[src/rtl/alu_exec_stage.sv]
// alu_exec_stage
//   Multi-cycle execute sequencer wrapped around an external combinational ALU.
//   One decoded operation is accepted per handshake. Its operands are latched
//   and presented to the ALU for one full cycle (EXEC). The ALU result is then
//   captured, with zero/negative/illegal flags, and held until writeback takes it.
//
// Ports
//   clk, reset           rising-edge clock, asynchronous active-high reset
//   in_valid / in_ready  decode -> stage handshake
//   rs1_data, rs2_data   source operands
//   imm, imm_sext        immediate field and its extension mode (1 = sign)
//   use_imm              1 selects the extended immediate as operand B
//   func                 000 add, 001 sub, 010 and, 011 sll, 100 srl, others illegal
//   alu_a/alu_b/alu_op   latched operands and opcode driven to the ALU
//   alu_out              combinational ALU result
//   out_valid/out_ready  stage -> writeback handshake
//   result, zero, neg    captured result and flags
//   illegal              completed op carried an illegal func

module alu_exec_stage #(
  parameter int WIDTH = 32,
  parameter int IMM_W = 16
) (
  input  logic             clk,
  input  logic             reset,
  input  logic             in_valid,
  output logic             in_ready,
  input  logic [WIDTH-1:0] rs1_data,
  input  logic [WIDTH-1:0] rs2_data,
  input  logic [IMM_W-1:0] imm,
  input  logic             imm_sext,
  input  logic             use_imm,
  input  logic [2:0]       func,
  output logic [WIDTH-1:0] alu_a,
  output logic [WIDTH-1:0] alu_b,
  output logic [2:0]       alu_op,
  input  logic [WIDTH-1:0] alu_out,
  output logic             out_valid,
  input  logic             out_ready,
  output logic [WIDTH-1:0] result,
  output logic             zero,
  output logic             neg,
  output logic             illegal
);

  typedef enum logic [1:0] {
    IDLE = 2'd0,
    EXEC = 2'd1,
    HOLD = 2'd2
  } state_t;

  state_t           state_q;
  logic [WIDTH-1:0] a_q;
  logic [WIDTH-1:0] b_q;
  logic [2:0]       op_q;
  logic             illPend_q;
  logic [WIDTH-1:0] result_q;
  logic             zero_q;
  logic             neg_q;
  logic             illegal_q;

  logic [WIDTH-1:0] immExt;
  logic [WIDTH-1:0] bSel;
  logic [WIDTH-1:0] b_d;
  logic [2:0]       op_d;
  logic             shiftOp;
  logic             illFunc;
  logic             accept;

  // Operand B preparation for the operation being accepted this cycle.
  // Shift amounts are masked to 0..31 so the ALU never sees an oversized shift,
  // and illegal funcs are turned into a harmless add whose output is ignored.
  always_comb begin
    immExt  = imm_sext ? {{(WIDTH-IMM_W){imm[IMM_W-1]}}, imm}
                       : {{(WIDTH-IMM_W){1'b0}}, imm};
    bSel    = use_imm ? immExt : rs2_data;
    shiftOp = (func == 3'b011) || (func == 3'b100);
    illFunc = (func > 3'b100);
    b_d     = shiftOp ? {{(WIDTH-5){1'b0}}, bSel[4:0]} : bSel;
    op_d    = illFunc ? 3'b000 : func;
  end

  // in_ready depends combinationally on out_ready so a held result can be
  // retired and replaced on the same edge (back-to-back operation).
  assign in_ready  = (state_q == IDLE) || ((state_q == HOLD) && out_ready);
  assign accept    = in_valid && in_ready;
  assign out_valid = (state_q == HOLD);

  assign alu_a   = a_q;
  assign alu_b   = b_q;
  assign alu_op  = op_q;
  assign result  = result_q;
  assign zero    = zero_q;
  assign neg     = neg_q;
  assign illegal = illegal_q;

  // Sequencer: operands latch on accept, the ALU output is captured at the end
  // of EXEC, and HOLD keeps result/flags stable until writeback accepts them.
  // Reset discards any in-flight op and clears the visible result.
  always_ff @(posedge clk or posedge reset) begin
    if (reset) begin
      state_q   <= IDLE;
      a_q       <= '0;
      b_q       <= '0;
      op_q      <= 3'b000;
      illPend_q <= 1'b0;
      result_q  <= '0;
      zero_q    <= 1'b1;
      neg_q     <= 1'b0;
      illegal_q <= 1'b0;
    end else begin
      case (state_q)
        IDLE: begin
          if (accept) state_q <= EXEC;
        end
        EXEC: begin
          state_q   <= HOLD;
          result_q  <= illPend_q ? '0 : alu_out;
          zero_q    <= illPend_q ? 1'b1 : (alu_out == '0);
          neg_q     <= ~illPend_q & alu_out[WIDTH-1];
          illegal_q <= illPend_q;
        end
        HOLD: begin
          if (out_ready) state_q <= accept ? EXEC : IDLE;
        end
        default: state_q <= IDLE;
      endcase

      if (accept) begin
        a_q       <= rs1_data;
        b_q       <= b_d;
        op_q      <= op_d;
        illPend_q <= illFunc;
      end
    end
  end

endmodule

[config.mk]
export PLATFORM = asap7
export DESIGN_NAME = alu_exec_stage
export DESIGN_NICKNAME = d
export VERILOG_FILES = /design/src/rtl/alu_exec_stage.sv
export SDC_FILE = /design/constraint.sdc
export NUM_CORES = 1
export LEC_CHECK = 0
export CAP_MARGIN = 20
export CORE_AREA = 2.5 2.5 14.7 14.9
export CORNER = TC
export CTS_BUF_LIST = BUFx8_ASAP7_75t_R
export CTS_CLUSTER_DIAMETER = 10
export DETAILED_ROUTE_END_ITERATION = 16
export DIE_AREA = 0 0 17.2 17.4
export DONT_BUFFER_PORTS = 1
export GPL_TIMING_DRIVEN = 0
export PLACE_DENSITY = 0.75
export SYNTH_ARGS = -nofsm -noshare
export SYNTH_HDL_FRONTEND = slang
export SYNTH_SLANG_ARGS = --single-unit
[constraint.sdc]
# times in ps, capacitances in fF
create_clock -name clk -period 600 [get_ports clk]
set_clock_uncertainty 10 [all_clocks]
set_input_delay 120 -clock clk [delete_from_list [all_inputs] [get_ports clk]]
set_output_delay 120 -clock clk [all_outputs]
set_load 2 [all_outputs]
# ---- Word level (Yosys, flattened, before mapping)
# Cells that the tools add are included.
dict set report word_totals {
  regBits 105
  input_bits 121
  out_inout_bits 104
  word_cells 35
}
dict set report classes {
  n_lt_le_gt_ge 1
  n_eq_ne 6
  muxes 10
  bitwise 2
  n_reduce_logical 7
}
# op count
set op_table {}
lappend op_table {{2-to-1 mux 32 bit} 4}
lappend op_table {{logical NOT 32 bit} 1}
lappend op_table {{case mux 2 bit (3 select lines)} 1}
lappend op_table {{2-to-1 mux 2 bit} 2}
lappend op_table {{equality test 3 x 2 -> 1 bit, second input constant} 1}
lappend op_table {{equality test 3 bit, second input constant} 1}
lappend op_table {{> comparator 3 bit, second input constant} 1}
lappend op_table {{2-to-1 mux 3 bit} 1}
lappend op_table {{equality test 2 x 1 -> 1 bit, second input constant} 1}
lappend op_table {{equality test 2 bit, second input constant} 1}
lappend op_table {{logical AND 1 bit} 2}
lappend op_table {{logical NOT 2 bit} 1}
lappend op_table {{logical OR 1 bit} 2}
lappend op_table {{2-to-1 mux 1 bit} 2}
lappend op_table {{!= test 2 x 1 -> 1 bit, second input constant} 1}
lappend op_table {{!= test 2 bit, second input constant} 1}
lappend op_table {{AND reduction 2 bit} 1}
lappend op_table {{AND 1 bit} 1}
lappend op_table {{inverter 1 bit} 1}

# ---- Depth between registers and ports, before layout
dict set report logic_depth {
  ltp_word 7
  depth_mapped 6
}

# ---- Least setup slack after synthesis
# No wires, ideal clock.
dict set report synth_timing {
  kind {input -> register}
  startpoint {input out_ready}
  endpoint {register b_q[10] (netlist: alu_b[10])}
  setup_ps 28.2
  arrival_ps 258.6
  t_required_ps 561.8
  setup_slack_ps 303.2
  path_stages 6
  n_path_buf 2
  path_cell_list {OA21x2 NAND2x2 INVx2 BUFx3 BUFx3 OAI22x1}
}
dict set report synth_via {
  elab_chain_len 3
}
# item line
set synth_lines {}
lappend synth_lines {{from (decl)} 39} ;# input logic out_ready,
lappend synth_lines {{logical AND 1 bit} 85} ;# assign in_ready = (state_q == IDLE) || ((state_q == HOLD) && out_ready);
lappend synth_lines {{logical OR 1 bit} 85}
lappend synth_lines {{logical AND 1 bit} 86} ;# assign accept = in_valid && in_ready;
lappend synth_lines {{to (signal assigned)} 104} ;# b_q <= '0;
lappend synth_lines {{to (signal assigned)} 131} ;# b_q <= b_d;
lappend synth_lines {{to (decl)} 54} ;# logic [WIDTH-1:0] b_q;
# Every way passes these cells.
# A chain may end at the register's enable or synchronous reset.

# ---- Worst setup path after layout
dict set report layout_timing {
  startpoint {register state_q[1]}
  endpoint {output in_ready}
}
dict set report layout_via {
  elab_chain_len 3
  elab_cells_between_ends 4
  cone_classes {1 x eq/ne; 3 x reduce/logical}
}
# item line
set layout_lines {}
lappend layout_lines {{from (decl)} 52} ;# state_t state_q;
lappend layout_lines {{from (signal assigned)} 124} ;# if (out_ready) state_q <= accept ? EXEC : IDLE;
lappend layout_lines {{equality test 2 bit} 85}
lappend layout_lines {{logical AND 1 bit} 85}
lappend layout_lines {{logical OR 1 bit *} 85}
lappend layout_lines {{to (decl)} 27} ;# output logic in_ready,
# Every way passes the cells marked *; elsewhere a longest branch is shown, timed or not.

==> results.ini <==
[setup_path]
critPathBufInv = 0
reg2reg_depth = 6
crit_slowest_cell = DFFASRHQNx1
rr_endpoint = alu_b[17]$_DFFE_PP0P_
cp_slowest_stage_delay_ps = 76
r2r_start = state_q[1]$_DFFE_PP0P_
criticalPathCategory = reg -> out
r2r_slack_ps = 321
cp_top_family = flip-flops
cp_cell_sequence = OA21x2
worstPathArrival_ps = 174
worstSetupEndpointType = primary output
start_kind = register
required_ps = 470
crit_fanout = 5

[power_and_ir_drop]
ir_drop_uv = 2026
pwr-share-comb_pct = 33.6
power_frac_seq_pct = 45.8
p_clk_share_pct = 20.6
switchingPower_uw = 233.2
p_sw_share_pct = 37.24
p_int_uw = 392.9
leakage_nw = 51.30
power.density_nw_per_um2 = 7593

[clock_network]
clk_pin_slew_worst_paths_ps = 22
insertion_delay_ps = 56
post-cts-setup-buffers = 0
cts_hold_buf = 0
cts_tree = done
clock_sinks = 104
root_buffer = BUFx8
cts_max_path_buffers = 2
cts_resized = 0
cts_buffers = 9
htreeDepth = 3

[logic_synthesis]
synth_top_area_share_pct = 54.45
synth_top_area_cell = DFFASRHQNx1
yosysSeqAreaShare_pct = 54.45
netlist_top_cells_count = 138 x INVx1, 104 x DFFASRHQNx1, 60 x OA21x2
synthFlopType = DFFASRHQNx1
ys_ff_latch = 104
synthTopCellsByArea = DFFASRHQNx1 54%, OA21x2 8.5%, INVx1 8.3%, OAI22x1 5.4%, AO21x1 4.5%
synth_cell_type_count = 25
yosysMostFrequentCell = INVx1
yosysWarnings = 1
ys_async_sr_fraction_pct = 100.0
avgSynthCellArea_sq_um = 0.1411
syn_area_sq_um = 72.40
syn_inst = 513

[sta]
relSlewSlack_pct = 68.91
slew_viol_final = 0
fin_crit_sh_pct = 50.63
worst_slew_pin_slew_ps = 99.49
timing.setup.tns_ps = 0
fmax_mhz = 3292
setup_viol = 0
rsz0062_at_grt = false
finalCriticalPeriod_ps = 303.8
hold_viol = 0

[drt]
totalWireLength_um = 1965
drt-m2-wl_um = 563
m3_length_um = 795
drt.antenna.violating_nets = 0
detail_route.first_pass.iterations = 4
wl_per_cell_um = 2.714
vias = 4947
wl_m4_um = 421
drc = 0
first_iter_violations = 231
via_per_inst = 6.833

[placed_design]
hpwl_um = 1643
postPlaceCellArea_sq_um = 80.32
place.gp.congestion = 0.5928
numPortBuffers = 0

[worst_hold_path]
min_path_type = reg -> reg
worst_hold_path.endpoint = alu_b[26]$_DFFE_PP0P_
whs_path_depth = 1
hp-start = alu_b[26]$_DFFE_PP0P_

[flow_run]
drv_cap = 0

[finish]
fin_nets = 750
drive_above_1_share_pct = 24.13
num_antenna_cells = 0
postLayoutCellArea_sq_um = 82.46
area_delta_synth_final_pct = 13.89
fillers = 742

[global_route]
grt_overflow = 0
track_usage_pct = 7.775
grt_pass1_wl_um = 2832
grt_start_max_net_pins = 43
first_global_vias = 4739

[floorplanning]
die-width_um = 17.20
ioPinCount = 225
rows = 45
initial_core_util_pct = 49.05
die_h_um = 17.40
die-area_sq_um = 299.3
core_sq_um = 147.6

[status]
status = finished clean

per-layer routing:
metal	vias to the layer above	share of wire, %	global-route usage, %
M1	1731	-	-
M2	2570	29	13.20
M3	494	40	13.37
M4	152	21	7.735
M5	0	9.4	4.669
M6	0	0	0
M7	-	0	0
kinds of logic after synthesis:
logic type             after synthesis  synth area share, %
other                                1              0.06041
buffers and inverters              170                12.26
AND/OR/NAND/NOR                    100                12.53
flip-flops                         104                54.45
AO/OA/AOI/OAI                      138                20.70
area by class of cell:
cell class | instances | area [sq um] | area share, %
clock inverters | 7 | 0.5686 | 0.6895
repair buffers | 2 | 0.7582 | 0.9194
multi-input cells | 238 | 24.06 | 29.17
clock buffers | 9 | 1.575 | 1.909
inverters | 139 | 6.124 | 7.426
well taps | 90 | 2.624 | 3.182
plain buffers | 31 | 2.785 | 3.377
flip-flops and latches | 104 | 39.42 | 47.81
tie cells | 104 | 4.549 | 5.516
layout by cell type (no fill, tap or decap):
cell type / synthesis / layout
AND2x2: 3 / 3
AND3x1: 35 / 35
AO21x1: 37 / 37
AO221x1: 1 / 1
AOI21x1: 6 / 6
AOI22x1: 1 / 1
BUFx12f: 2 / 2
BUFx16f: 0 / 1
BUFx2: 25 / 25
BUFx24: 0 / 1
BUFx3: 2 / 2
BUFx4f: 1 / 1
BUFx6f: 1 / 1
BUFx8: 0 / 9
DFFASRHQNx1: 104 / 104
INVx1: 138 / 137
INVx2: 1 / 4
INVx3: 0 / 2
INVx5: 0 / 2
INVx6: 0 / 1
NAND2x1: 17 / 17
NAND2x2: 1 / 1
NAND3x1: 1 / 1
NOR2x1: 2 / 2
OA211x2: 6 / 6
OA21x2: 60 / 60
OAI22x1: 27 / 27
OR2x2: 32 / 32
OR4x1: 5 / 5
OR5x1: 4 / 4
TIEHIx1: 1 / 104
how the worst max path moves through the flow:
stage	depth (start not counted)	to	start
finish	1	in_ready	state_q[1]$_DFFE_PP0P_
global route	2	out_valid	state_q[0]$_DFFE_PP0P_
CTS	1	in_ready	state_q[1]$_DFFE_PP0P_
detailed placement	6	alu_b[11]$_DFFE_PP0P_	out_ready
global placement	1	zero$_DFFE_PP1P_	reset
floorplan	1	zero$_DFFE_PP1P_	reset
power by group through the flow:
stage	clock (mW)	sequential, mW	combinational, mW
2_1_floorplan	0	0.289	0.182
3_3_place_gp	0	0.292	0.209
3_5_place_dp	0	0.292	0.213
4_1_cts	0.131	0.287	0.214
5_1_grt	0.137	0.290	0.224
6_report	0.129	0.287	0.210
registers in the layout, summed over array words and instances (netlist names):
name,flops
alu_b,32
result,32
state_q,2
illegal,1
illPend_q,1
alu_a,32
zero,1
alu_op,3
per-stage QoR:
stage	power (mW)	worst slack (ps)	hold WS [ps]	util, %	cells
after global routing	0.6510	285.9	47.18	55.86	724
after global placement	0.5011	-19.49	46.75	53.88	706
after detailed placement	0.5050	279.4	46.72	54.41	708
final	0.6262	296.2	46.41	55.86	724
after floorplan	0.4707	73.53	45.02	-	616
after CTS	0.6321	294.2	46.41	55.86	724
(Power assumes the default switching activity.)
